`src/rtl/sdr_ctrl_pkg.sv`:
```
// rtl/sdr_ctrl_pkg.sv - shared SDRAM controller states, pin encodings and field positions
package sdr_ctrl_pkg;

    typedef logic [3:0] state_t;

    localparam state_t ST_IDLE     = 4'd0;
    localparam state_t ST_ACT      = 4'd1;
    localparam state_t ST_WAIT_RCD = 4'd2;
    localparam state_t ST_RW       = 4'd3;
    localparam state_t ST_WAIT_CL  = 4'd4;
    localparam state_t ST_PRE      = 4'd5;
    localparam state_t ST_WAIT_RP  = 4'd6;
    localparam state_t ST_DONE     = 4'd7;
    localparam state_t ST_REF      = 4'd8;
    localparam state_t ST_WAIT_RFC = 4'd9;

    // {cs_n, ras_n, cas_n, we_n}
    localparam logic [3:0] CMD_NOP   = 4'b0111;
    localparam logic [3:0] CMD_ACT   = 4'b0011;
    localparam logic [3:0] CMD_READ  = 4'b0101;
    localparam logic [3:0] CMD_WRITE = 4'b0100;
    localparam logic [3:0] CMD_PRE   = 4'b0010;
    localparam logic [3:0] CMD_REF   = 4'b0001;

    localparam int BANK_MSB = 15;
    localparam int BANK_LSB = 14;
    localparam int ROW_MSB  = 13;
    localparam int ROW_LSB  = 8;
    localparam int COL_MSB  = 7;
    localparam int COL_LSB  = 0;
    localparam int PRE_ALL_BIT = 10;

    // current_cmd layout, shared with the command FIFO
    localparam int CMD_IS_WRITE_BIT = 32;
    localparam int CMD_ADDR_MSB     = 31;
    localparam int CMD_ADDR_LSB     = 16;
    localparam int CMD_WDATA_MSB    = 15;
    localparam int CMD_WDATA_LSB    = 0;

    typedef struct packed {
        logic        is_write;
        logic [15:0] addr;
        logic [15:0] wdata;
    } cmd_t;

endpackage

```
`src/rtl/sdr_refresh_timer.sv`:
```
// rtl/sdr_refresh_timer.sv - periodic refresh request timer with sticky pending flag
module sdr_refresh_timer
    import sdr_ctrl_pkg::*;
#(
    parameter int REFRESH_INTERVAL = 780
) (
    input  logic pclk,
    input  logic preset,
    input  logic sys_init_done,
    input  logic ref_ack,
    output logic ref_pending
);

    localparam int CW = $clog2(REFRESH_INTERVAL);
    localparam logic [CW-1:0] RELOAD = CW'(REFRESH_INTERVAL - 1);

    logic [CW-1:0] count;
    logic          expire;

    assign expire = sys_init_done && (count == '0);

    always_ff @(posedge pclk or posedge preset) begin
        if (preset) begin
            count       <= RELOAD;
            ref_pending <= 1'b0;
        end else begin
            if (!sys_init_done || expire) begin
                count <= RELOAD;
            end else begin
                count <= count - 1'b1;
            end
            // a second expiry while still pending folds into the same request
            if (expire) begin
                ref_pending <= 1'b1;
            end else if (ref_ack) begin
                ref_pending <= 1'b0;
            end
        end
    end

endmodule

```
`src/rtl/sdr_cmd_sequencer.sv`:
```
// rtl/sdr_cmd_sequencer.sv - ACT/RW/PRE command sequencing with refresh arbitration
module sdr_cmd_sequencer
    import sdr_ctrl_pkg::*;
#(
    parameter int T_RCD            = 2,
    parameter int T_RP             = 2,
    parameter int CAS_LAT          = 2,
    parameter int T_RFC            = 7,
    parameter int REFRESH_INTERVAL = 780
) (
    input  logic        pclk,
    input  logic        preset,
    input  logic        sys_init_done,
    input  logic        cmd_in_progress,
    input  logic [32:0] current_cmd,
    output logic        cmd_done,
    output logic [15:0] rd_data,
    output logic        rd_valid,
    output logic        ref_busy,
    output logic        sdr_cs_n,
    output logic        sdr_ras_n,
    output logic        sdr_cas_n,
    output logic        sdr_we_n,
    output logic [1:0]  sdr_ba,
    output logic [12:0] sdr_addr,
    output logic [15:0] sdr_dq_out,
    output logic        sdr_dq_oe,
    input  logic [15:0] sdr_dq_in
);

    // wait states last N cycles, so the counter loads N-1
    localparam logic [7:0] RCD_LOAD = 8'(T_RCD - 2);
    localparam logic [7:0] CL_LOAD  = 8'(CAS_LAT - 1);
    localparam logic [7:0] RP_LOAD  = 8'(T_RP - 2);
    localparam logic [7:0] RFC_LOAD = 8'(T_RFC - 2);

    state_t     state;
    logic [7:0] cnt;
    logic [3:0] pin_cmd;
    cmd_t       cmd_q;
    cmd_t       cur_cmd;
    logic       ref_pending;
    logic       ref_ack;
    logic       rcd_done, cl_done, rp_done, rfc_done;

    assign cur_cmd = current_cmd;
    assign {sdr_cs_n, sdr_ras_n, sdr_cas_n, sdr_we_n} = pin_cmd;
    assign ref_ack = (state == ST_IDLE) && sys_init_done && ref_pending;

    assign rcd_done = (state == ST_ACT && T_RCD == 1) || (state == ST_WAIT_RCD && cnt == 8'd0);
    assign cl_done  = (state == ST_RW && cmd_q.is_write) || (state == ST_WAIT_CL && cnt == 8'd0);
    assign rp_done  = (state == ST_PRE && T_RP == 1) || (state == ST_WAIT_RP && cnt == 8'd0);
    assign rfc_done = (state == ST_REF && T_RFC == 1) || (state == ST_WAIT_RFC && cnt == 8'd0);

    sdr_refresh_timer #(.REFRESH_INTERVAL(REFRESH_INTERVAL)) u_refresh_timer (
        .pclk          (pclk),
        .preset        (preset),
        .sys_init_done (sys_init_done),
        .ref_ack       (ref_ack),
        .ref_pending   (ref_pending)
    );

    always_ff @(posedge pclk or posedge preset) begin
        if (preset) begin
            state      <= ST_IDLE;
            cnt        <= 8'd0;
            pin_cmd    <= CMD_NOP;
            cmd_q      <= '0;
            sdr_ba     <= 2'd0;
            sdr_addr   <= 13'd0;
            sdr_dq_oe  <= 1'b0;
            sdr_dq_out <= 16'd0;
            rd_data    <= 16'd0;
            cmd_done   <= 1'b0;
            rd_valid   <= 1'b0;
            ref_busy   <= 1'b0;
        end else begin
            pin_cmd    <= CMD_NOP;
            sdr_dq_oe  <= 1'b0;
            sdr_dq_out <= 16'd0;
            cmd_done   <= 1'b0;
            rd_valid   <= 1'b0;
            case (state)
                ST_IDLE: begin
                    if (ref_ack) begin
                        state    <= ST_REF;
                        pin_cmd  <= CMD_REF;
                        ref_busy <= 1'b1;
                    end else if (sys_init_done && cmd_in_progress) begin
                        state    <= ST_ACT;
                        pin_cmd  <= CMD_ACT;
                        cmd_q    <= cur_cmd;
                        sdr_ba   <= cur_cmd.addr[BANK_MSB:BANK_LSB];
                        sdr_addr <= {7'b0, cur_cmd.addr[ROW_MSB:ROW_LSB]};
                    end
                end
                ST_ACT, ST_WAIT_RCD: begin
                    if (rcd_done) begin
                        state      <= ST_RW;
                        pin_cmd    <= cmd_q.is_write ? CMD_WRITE : CMD_READ;
                        sdr_addr   <= {5'b0, cmd_q.addr[COL_MSB:COL_LSB]};
                        sdr_dq_oe  <= cmd_q.is_write;
                        sdr_dq_out <= cmd_q.is_write ? cmd_q.wdata : 16'd0;
                    end else if (state == ST_ACT) begin
                        state <= ST_WAIT_RCD;
                        cnt   <= RCD_LOAD;
                    end else begin
                        cnt <= cnt - 8'd1;
                    end
                end
                ST_RW, ST_WAIT_CL: begin
                    if (cl_done) begin
                        if (!cmd_q.is_write) begin
                            rd_data <= sdr_dq_in;
                        end
                        state    <= ST_PRE;
                        pin_cmd  <= CMD_PRE;
                        sdr_addr <= 13'(1) << PRE_ALL_BIT;
                    end else if (state == ST_RW) begin
                        state <= ST_WAIT_CL;
                        cnt   <= CL_LOAD;
                    end else begin
                        cnt <= cnt - 8'd1;
                    end
                end
                ST_PRE, ST_WAIT_RP: begin
                    if (rp_done) begin
                        state    <= ST_DONE;
                        cmd_done <= 1'b1;
                        rd_valid <= !cmd_q.is_write;
                    end else if (state == ST_PRE) begin
                        state <= ST_WAIT_RP;
                        cnt   <= RP_LOAD;
                    end else begin
                        cnt <= cnt - 8'd1;
                    end
                end
                ST_DONE: begin
                    state <= ST_IDLE;
                end
                ST_REF, ST_WAIT_RFC: begin
                    if (rfc_done) begin
                        state    <= ST_IDLE;
                        ref_busy <= 1'b0;
                    end else if (state == ST_REF) begin
                        state <= ST_WAIT_RFC;
                        cnt   <= RFC_LOAD;
                    end else begin
                        cnt <= cnt - 8'd1;
                    end
                end
                default: begin
                    state    <= ST_IDLE;
                    ref_busy <= 1'b0;
                end
            endcase
        end
    end

endmodule

```
`config.mk`:
```
export PLATFORM = asap7
export DESIGN_NAME = sdr_cmd_sequencer
export DESIGN_NICKNAME = d
export VERILOG_FILES = /design/src/rtl/sdr_ctrl_pkg.sv /design/src/rtl/sdr_refresh_timer.sv /design/src/rtl/sdr_cmd_sequencer.sv
export SDC_FILE = /design/constraint.sdc
export NUM_CORES = 1
export LEC_CHECK = 0
export ABC_AREA = 0
export BUFFER_PORTS_ARGS = -buffer_cell BUFx2_ASAP7_75t_R
export CAP_MARGIN = 20
export CORE_MARGIN = 1
export CORE_UTILIZATION = 57
export CORNER = WC
export CTS_BUF_LIST = BUFx8_ASAP7_75t_R
export CTS_CLUSTER_DIAMETER = 30
export DETAILED_ROUTE_END_ITERATION = 8
export PLACE_DENSITY = 0.83
export RECOVER_POWER = 50
export SETUP_SLACK_MARGIN = 5.0
export SLEW_MARGIN = 25
export SYNTH_ARGS = -nofsm -noshare
export SYNTH_HDL_FRONTEND = slang
export SYNTH_SLANG_ARGS = --single-unit
```
`constraint.sdc`:
```
# times in ps, capacitances in fF
create_clock -name pclk -period 810 [get_ports pclk]
set_input_delay 162 -clock pclk [delete_from_list [all_inputs] [get_ports pclk]]
set_output_delay 162 -clock pclk [all_outputs]
set_load 0.5 [all_outputs]
```
# Yosys cells after proc, flatten, opt, wreduce, memory -nomap -nowiden
# Cells that the tools add are included.
dict set report totals {
  register_bits 103
  inputBits 53
  out_inout_bits 55
}
dict set report classes {
  add_sub_neg 2
  eq_ne 24
  n_mux 46
  n_bitwise 3
  n_reduce_logical 30
}
# cell count
set op_table {}
lappend op_table {{$mux W8} 8}
lappend op_table {{$mux W13} 4}
lappend op_table {{$mux W16} 3}
lappend op_table {{$mux W4} 10}
lappend op_table {{$pmux W13 S3} 1}
lappend op_table {{$pmux W8 S4} 1}
lappend op_table {{$pmux W4 S5} 1}
lappend op_table {{$ne A2 B2 Y1 const B} 9}
lappend op_table {{$eq A4 B3 Y1 const B} 4}
lappend op_table {{$reduce_and A5 Y1} 3}
lappend op_table {{$ne A3 B3 Y1 const B} 4}
lappend op_table {{$mux W1} 11}
lappend op_table {{$logic_not A10 Y1} 1}
lappend op_table {{$mux W10} 1}
lappend op_table {{$sub A10 B1 Y10 const B} 1}
lappend op_table {{$logic_and A1 B1 Y1} 9}
lappend op_table {{$mux W3} 3}
lappend op_table {{$pmux W3 S3} 1}
lappend op_table {{$reduce_and A3 Y1} 3}
lappend op_table {{$eq A4 B2 Y1 const B} 2}
lappend op_table {{$eq A4 B4 Y1 const B} 2}
lappend op_table {{$logic_not A8 Y1} 1}
lappend op_table {{$reduce_or A2 Y1} 4}
lappend op_table {{$sub A8 B1 Y8 const B} 1}
lappend op_table {{13 further kinds} 17}

# Depth between registers and ports, before layout
# Gate-level depths: netlist of run 1.
dict set report logic_depth {
  ltp_word 5
  depth_mapped 8
  ltp_nobuf 6
}

# Hierarchy
# Synthesis of run 1 repeated with hierarchy kept, for this count alone.
dict set report hier_totals {
  cells_unflattened 457
  hier_area_um2 68.876
}
# mod instances cells_per_inst area_each_um2 seq_area_each_um2
set modules_own_cells {}
lappend modules_own_cells {sdr_cmd_sequencer 1 406 60.463 32.980}
lappend modules_own_cells {sdr_refresh_timer 1 51 8.413 4.170}

# Worst setup path before layout of run 1
# Ideal clock, no wire load.
dict set report synth_timing {
  kind {input to register}
  startpoint {in sys_init_done}
  endpoint {reg cmd_q[0] in the netlist's numbering}
  arrival_ps 458.3
  required_time_ps 775.9
  setup_slack_ps 317.6
  path_stages 7
  path_buffers 3
  cell_sequence {BUFx2 > AND3x1 > BUFx2 > NAND2x1 > BUFx2 > NAND2x1 > OA21x2}
}
dict set report synth_between {
  elab_chain_cells 4
  word_cells_on_any_way 5
}
# element line
set synth_lines {}
lappend synth_lines {{from (decl)} sdr_cmd_sequencer.sv:13} ;# input logic sys_init_done,
lappend synth_lines {{$logic_and A1 B1 Y1 (2 in series)} sdr_cmd_sequencer.sv:48} ;# assign ref_ack = (state == ST_IDLE) && sys_init_done && ref_pending;
lappend synth_lines {{$not A1 Y1 (no line)} --}
lappend synth_lines {{$reduce_and A3 Y1 (no line) (*)} --}
lappend synth_lines {{to (signal assigned)} sdr_cmd_sequencer.sv:92} ;# cmd_q <= cur_cmd;
lappend synth_lines {{to (decl)} sdr_cmd_sequencer.sv:40} ;# cmd_t cmd_q;
# Mark *: on every way between the ends. The rest lies on a longest branch, timed or not.
# A chain may end at the register's enable or synchronous reset.

==> flow_metrics.env, run 1 <==
export IMPL_regArea_sq_um=37.1
export IMPL_final_layout_size_suffix_gt1_frac=0.354
export IMPL_timing_slew_headroom=-1.41
export IMPL_syn_mean_instance_area_sq_um=0.154
export IMPL_fin_nets=685
export IMPL_die_y_um=12.9
export IMPL_final_cell_mix="BUFx2_ASAP7_75t_R (104), DFFASRHQNx1_ASAP7_75t_R (98), TIEHIx1_ASAP7_75t_R (98)"
export IMPL_detailedRoute_firstPassIterationCount=4
export IMPL_finalSetupViolations=0
export IMPL_violations="capacitance limit, slew limit"
export IMPL_antenna_left=0
export IMPL_synthesis_yosys_warnings=1
export IMPL_number_of_max_cap_violations=1
export IMPL_total_setup_buffers_inserted_after_cts=0
export IMPL_clk_pin_slew_worst_paths_ps=26
export IMPL_final_min_period_over_clock_period=0.817
export IMPL_clk_path_buf_depth=2
export IMPL_cts_hold_repair_buffers=0
export IMPL_syn_cell_area_sq_um=67.8
export IMPL_post_synth_xor_area_fraction=0.0142
export IMPL_cts_sink_count=98
export IMPL_ys_types=34
export IMPL_fin_crit_ps=662
export IMPL_whs_ps=84.0
export IMPL_final_setup_tns_ps=0
export IMPL_worst_path_dominant_cell_family="buffers and inverters"
export IMPL_gp_congestion=0.556
export IMPL_via_count=4599
export IMPL_endpoint_kind="asynchronous set/reset pin"
export IMPL_report_final_hold_viol_count=0
export IMPL_cts_buffers=9
export IMPL_cts_root_buffer="BUFx8_ASAP7_75t_R"
export IMPL_postSynthCellCount=440
export IMPL_critical_path_depth=3
export IMPL_power_density_cell_area_nw_per_um2=5820
export IMPL_startpoint_type="primary input"
export IMPL_grt_setup_unrepaired="no"
export IMPL_grt_overflow_total=0
export IMPL_grt_usage=0.0940
export IMPL_floorplan_initialDensity=0.578
export IMPL_adder_cell_share_of_the_synthesized_area=0
export IMPL_grt_first_pass_wirelength_um=2030
export IMPL_cts_htree_levels=3
export IMPL_largest_net_degree_at_the_start_of_global_routing=59
export IMPL_leakage_uw=0.766
export IMPL_port_buffers=102
export IMPL_vias_per_cell=6.42
export IMPL_dominant_combinational_cell_family_by_area_after_synthesis="compound AO/OA/AOI/OAI gates"
export IMPL_die_area_sq_um=166
export IMPL_hp_start="sdr_addr[6]"
export IMPL_final_common_cell="BUFx2_ASAP7_75t_R"
export IMPL_worst_clock_skew_ps=4.95
export IMPL_async_reset_ff_frac=1.00
export IMPL_critPathArrivalTime_ps=730
export IMPL_core_area_sq_um=117
export IMPL_antenna_cells_inserted=0
export IMPL_grt_busiest_layer="M2"
export IMPL_worstReg2RegStart="state[0]"
export IMPL_nFillCells=580
export IMPL_most_area_hungry_cell_type_in_the_yosys_netlist="DFFASRHQNx1_ASAP7_75t_R"
export IMPL_achievable_frequency_mhz=1510
export IMPL_critical_path_slowest_cell="INVx1_ASAP7_75t_R"
export IMPL_ir_worst_vdd_uv=3880
export IMPL_slew_violations=59
export IMPL_die_w_um=12.9
export IMPL_grt_util_m4=0.0332
export IMPL_post_synth_top_area_fraction=0.548
export IMPL_run_status="finished with violations"
export IMPL_flip_flop_and_latch_count_after_synthesis=98
export IMPL_drt_wirelength_per_cell_um=1.74
export IMPL_worstSkewPairLatency_ps=78
export IMPL_drc=0
export IMPL_area_fraction_in_compound_gates_after_synthesis=0.203
export IMPL_tritoncts="built"
export IMPL_worst_slew_pin_transition_ps=770
export IMPL_m2_routing_resource_usage_after_global_routing=0.202
export IMPL_grt_pass1_vias=4373
export IMPL_area_of_the_multi_input_gates_sq_um=25.0
export IMPL_synthFlopType="DFFASRHQNx1_ASAP7_75t_R"
export IMPL_r2r_cells=5
export IMPL_synth_top_cells_by_area="DFFASRHQNx1_ASAP7_75t_R (55%), OA21x2_ASAP7_75t_R (9.0%), NAND2x1_ASAP7_75t_R (4.8%), INVx1_ASAP7_75t_R (4.3%), AO21x1_ASAP7_75t_R (4.3%)"
export IMPL_totalWireLength_um=1250
export IMPL_timing_setup_critical_path_class="in2async"
export IMPL_synth_yosys_seq_area_share=0.548
export IMPL_areaGrowthSynthToFinish_pct=20.9
export IMPL_synth_simple_gate_area_share=0.154
export IMPL_place_hpwl_um=955
export IMPL_cp_required_ps=878
export IMPL_sum_of_buffers_and_inverters_on_the_critical_path=3
export IMPL_groute_layer_m3_usage=0.196
export IMPL_path_cells="BUFx2 -> INVx1 -> BUFx5"
export IMPL_crit_start="preset"
export IMPL_hold_path_class="reg2reg"
export IMPL_first_drt_iteration_drcs=163
export IMPL_rows=40
export IMPL_cp_slowest_stage_delay_ps=329
export IMPL_io_pins=108
export IMPL_worstHoldPathCells=1
export IMPL_critical_path_peak_fanout=58
export IMPL_postCtsResizedCells=0
metal layers:
metal / vias up / routed length (um)
M1: 1708 / -
M2: 2481 / 395
M3: 342 / 641
M4: 68 / 147
M5: 0 / 60
M6: 0 / 0
M7: - / 0
synthesized netlist by cell type (all sizes together), types with 2 or more instances:
master / number
OA211: 4
OA21: 60
NOR2: 25
NAND2: 37
INV: 70
AO21: 33
XOR2: 3
DFFASRHQN: 98
OAI22: 4
AOI21: 6
OAI21: 8
OR5: 2
AND2: 16
AO221: 8
AND5: 3
OR3: 3
XNOR2: 3
AND3: 12
AND4: 6
OR2: 5
BUF: 26
AO32: 2
sequential cells by signal, indices dropped and copies added, names as in the netlist:
signal and count:
rd_valid 1, ref_busy 1, cmd_done 1, pin_cmd 3, sdr_ba 2, sdr_dq_oe 1, state 4, sdr_dq_out 16
rd_data 16, u_refresh_timer.count 10, cnt 8, sdr_addr 9, u_refresh_timer.ref_pending 1, cmd_q 25
path summary, 6_finish.rpt:
kind	end	slack (ps)
min reg2reg	sdr_addr[6]	84
max reg2reg	cmd_q[5]	221
min	sdr_addr[6]	84
max in group pclk	cmd_q[5]	221
min in group asynchronous	cmd_q[3]	301
max	pin_cmd[0]	148
report_power, final:
group / switching (uW) / internal (uW)
registers: 28.0 / 153
clock network: 36.4 / 31.8
logic: 106 / 121
total: 170 / 305
through the flow:
stage / power (uW) / instances / setup WS (ps) / cell area, sq um / util
after floorplan: 373 / 541 / 31.4 / 72.2 / -
after global placement: 405 / 701 / 238 / 80.1 / 0.684
after detailed placement: 410 / 701 / 222 / 80.1 / 0.684
after CTS: 478 / 716 / 225 / 82.1 / 0.701
after global routing: 495 / 716 / 105 / 81.9 / 0.699
final: 477 / 716 / 148 / 81.9 / 0.699
cell type report:
| type | instances | area share |
|---|---|---|
| Tap cell | 80 | 0.0285 |
| Clock inverter | 6 | 0.00516 |
| Sequential cell | 98 | 0.454 |
| Multi-Input combinational cell | 244 | 0.305 |
| Timing Repair Buffer | 106 | 0.0954 |
| Inverter | 70 | 0.0379 |
| Tie cell | 103 | 0.0550 |
| Clock buffer | 9 | 0.0192 |
kinds of logic after synthesis:
logic type | count (synthesis)
xor+xnor | 6
flops | 98
buf+inv | 96
other cells | 2
compound gates | 129
simple gates | 109
No activity file was read; power rests on OpenSTA's default activity.
==> inputs of run 2 (changes only) <==
--- a/config.mk
+++ b/config.mk
@@ -5,16 +5,16 @@
 export SDC_FILE = /design/constraint.sdc
 export NUM_CORES = 1
 export LEC_CHECK = 0
-export ABC_AREA = 0
+export ABC_AREA = 1
 export BUFFER_PORTS_ARGS = -buffer_cell BUFx2_ASAP7_75t_R
 export CAP_MARGIN = 20
 export CORE_MARGIN = 1
-export CORE_UTILIZATION = 57
+export CORE_UTILIZATION = 58
 export CORNER = WC
 export CTS_BUF_LIST = BUFx8_ASAP7_75t_R
 export CTS_CLUSTER_DIAMETER = 30
 export DETAILED_ROUTE_END_ITERATION = 8
-export PLACE_DENSITY = 0.83
+export PLACE_DENSITY = 0.84
 export RECOVER_POWER = 50
 export SETUP_SLACK_MARGIN = 5.0
 export SLEW_MARGIN = 25
==> constraint.sdc (replaced) <==
# times in ps, capacitances in fF
create_clock -name pclk -period 670 [get_ports pclk]
set_input_delay 134 -clock pclk [delete_from_list [all_inputs] [get_ports pclk]]
set_output_delay 134 -clock pclk [all_outputs]
set_load 0.5 [all_outputs]
==> flow_metrics.env, run 2 <==
export IMPL_final_common_cell="BUFx2_ASAP7_75t_R"
export IMPL_drc=0
export IMPL_post_synth_most_frequent_cells="DFFASRHQNx1_ASAP7_75t_R (98), INVx1_ASAP7_75t_R (75), NAND2x1_ASAP7_75t_R (48), OAI21x1_ASAP7_75t_R (43), NOR2x1_ASAP7_75t_R (33)"
export IMPL_power_density_cell_area_nw_per_um2=7010
export IMPL_place_hpwl_um=988
export IMPL_critical_path_peak_fanout=11
export IMPL_timing_setup_critical_path_class="reg2reg"
export IMPL_crit_start="state[0]"
export IMPL_drt_wirelength_per_cell_um=1.66
export IMPL_run_status="complete, no violations"
export IMPL_io_pins=108
export IMPL_m3WireLength_um=638
export IMPL_most_area_hungry_cell_type_in_the_yosys_netlist="DFFASRHQNx1_ASAP7_75t_R"
export IMPL_ys_types=35
export IMPL_yosys_cell_count_top_type="DFFASRHQNx1_ASAP7_75t_R"
export IMPL_grt_usage=0.0915
export IMPL_syn_mean_instance_area_sq_um=0.151
export IMPL_final_setup_tns_ps=0
export IMPL_flip_flop_and_latch_count_after_synthesis=98
export IMPL_sum_of_buffers_and_inverters_on_the_critical_path=1
export IMPL_worst_clock_skew_ps=5.18
export IMPL_power_net_switching_uw=264
export IMPL_grt_overflow_total=0
export IMPL_timing_slew_headroom=0.282
export IMPL_synth_yosys_seq_area_share=0.516
export IMPL_port_buffers=102
export IMPL_antenna_left=0
export IMPL_final_cell_mix="BUFx2_ASAP7_75t_R (105), DFFASRHQNx1_ASAP7_75t_R (98), TIEHIx1_ASAP7_75t_R (98)"
export IMPL_grt_first_pass_wirelength_um=2110
export IMPL_floorplan_initialDensity=0.602
export IMPL_post_synth_top_area_fraction=0.516
export IMPL_final_layout_size_suffix_gt1_frac=0.305
export IMPL_routed_wl_m4_um=113
export IMPL_cts_sink_count=98
export IMPL_ir_worst_vdd_uv=3500
export IMPL_cts_buffers=9
export IMPL_cts_htree_levels=3
export IMPL_synth_top_cells_by_area="DFFASRHQNx1_ASAP7_75t_R (52%), OAI21x1_ASAP7_75t_R (7.0%), NAND2x1_ASAP7_75t_R (5.8%), INVx1_ASAP7_75t_R (4.6%), NOR2x1_ASAP7_75t_R (4.0%)"
export IMPL_leakage_uw=0.840
export IMPL_cts_root_buffer="BUFx8_ASAP7_75t_R"
export IMPL_final_min_period_over_clock_period=0.834
export IMPL_startpoint_type="register"
export IMPL_detailedRoute_firstPassIterationCount=4
export IMPL_grt_pass1_vias=4440
export IMPL_cp_required_ps=716
export IMPL_m2_length_um=459
export IMPL_gp_congestion=0.572
export IMPL_first_drt_iteration_drcs=104
export IMPL_synthFlopType="DFFASRHQNx1_ASAP7_75t_R"
export IMPL_cpMostUsedCell="OAI21x1_ASAP7_75t_R"
export IMPL_cp_slowest_stage_delay_ps=137
export IMPL_hold_path_class="reg2reg"
export IMPL_worst_path_dominant_cell_family="compound AO/OA/AOI/OAI gates"
export IMPL_endpoint_kind="register"
export IMPL_grt_setup_unrepaired="no"
export IMPL_largest_registers="cmd_q x25, rd_data x16, sdr_dq_out x16"
export IMPL_async_reset_ff_frac=1.00
export IMPL_power_combinational_fraction=0.515
export IMPL_syn_cell_area_sq_um=72.0
export IMPL_postSynthCellCount=476
export IMPL_cts_hold_repair_buffers=0
export IMPL_critPathArrivalTime_ps=605
export IMPL_max_flop_register="cmd_q"
export IMPL_report_final_hold_viol_count=0
export IMPL_tritoncts="built"
export IMPL_switching_power_share_of_the_total=0.430
export IMPL_via_count=4656
export IMPL_critical_path_slowest_cell="DFFASRHQNx1_ASAP7_75t_R"
export IMPL_postCtsResizedCells=0
export IMPL_totalWireLength_um=1260
export IMPL_worstSkewPairLatency_ps=78
export IMPL_share_clk_of_total_power=0.146
export IMPL_areaGrowthSynthToFinish_pct=21.4
export IMPL_slew_violations=0
export IMPL_achievable_frequency_mhz=1790
export IMPL_die_y_um=13.1
export IMPL_fin_total_pwr_uw=613
export IMPL_fin_crit_ps=559
export IMPL_critical_path_depth=7
export IMPL_crit_path_end="sdr_addr[4]"
export IMPL_worst_slew_pin_transition_ps=230
export IMPL_pwr_share_seq=0.339
export IMPL_rows=40
export IMPL_die_area_sq_um=173
export IMPL_reg2reg_setup_slack_ps=111
export IMPL_synthesis_yosys_warnings=1
export IMPL_clk_path_buf_depth=2
export IMPL_finalSetupViolations=0
export IMPL_reg_to_reg_endpoint="sdr_addr[4]"
export IMPL_core_area_sq_um=120
export IMPL_largest_net_degree_at_the_start_of_global_routing=61
export IMPL_path_cells="INVx1 -> NAND2x2 -> AOI21x1 -> OAI21x1 -> NAND3x2 -> OAI21x1 -> OAI21x1"
export IMPL_largest_register_ff_count=25
export IMPL_antenna_cells_inserted=0
export IMPL_r2r_cells=7
export IMPL_intPower_uw=348
export IMPL_fin_nets=730
export IMPL_clk_pin_slew_worst_paths_ps=28
export IMPL_number_of_max_cap_violations=0
export IMPL_worstReg2RegStart="state[0]"
export IMPL_vias_per_cell=6.11
export IMPL_die_w_um=13.1
export IMPL_total_setup_buffers_inserted_after_cts=0
run 2: layout make-up:
type | count | area (sq um)
clock inverter | 6 | 0.700
timing repair buffer | 108 | 8.24
tie | 103 | 4.51
inverter | 83 | 3.91
multi-input combinational | 274 | 28.8
tap | 80 | 2.33
sequential | 98 | 37.1
fill | 599 | 32.2
clock buffer | 10 | 1.75
run 2: power groups by stage:
stage / Clock (uW) / Sequential, uW / Combinational, uW
after detailed placement: 0 / 211 / 314
after global routing: 94.2 / 210 / 332
after global placement: 0 / 209 / 308
final: 89.5 / 208 / 315
after floorplan: 0 / 206 / 277
after CTS: 90.2 / 208 / 315
run 2: worst reg2reg max path: cells and delay by family, from the launching register on:
kind                   cells  stage delay (ps)
and+or+nand+nor            2               98
buffers and inverters      1               78
DFF                        1              137
AOI/OAI and AO/OA          4              213
run 2: per-layer routing:
layer	global-route usage	share of wire	vias to the layer above
M3	0.181	0.51	261
M6	0	0	0
M2	0.208	0.36	2559
M1	-	-	1781
M4	0.0269	0.090	55
M5	0.0349	0.040	0
M7	0	0	-
run 2: worst min path at each step:
stage,slack (ps),to,from,depth (start not counted)
2_1_floorplan,78,u_refresh_timer.count[9],u_refresh_timer.count[9],1
3_3_place_gp,80,u_refresh_timer.count[9],u_refresh_timer.count[9],1
3_5_place_dp,83,u_refresh_timer.count[9],u_refresh_timer.count[9],1
4_1_cts,82,u_refresh_timer.count[9],u_refresh_timer.count[9],1
5_1_grt,83,cmd_q[13],current_cmd[13],2
6_report,82,u_refresh_timer.count[9],u_refresh_timer.count[9],1
run 2: cell families after synthesis:
logic type | share of synthesized area
simple gates | 0.210
compound gates | 0.173
flops | 0.516
buf+inv | 0.0817
xor+xnor | 0.0178
other cells | 0.00122
run 2: stage by stage:
step	hold slack, ps	instance area, sq um	setup WS [ps]	instances	utilization
floorplan	77.9	76.4	227	577	-
global placement	79.8	84.5	146	744	0.707
detailed placement	82.6	84.5	139	744	0.707
CTS	82.3	87.0	138	760	0.728
global route	82.5	87.4	92.5	762	0.731
finish	82.1	87.4	111	762	0.731
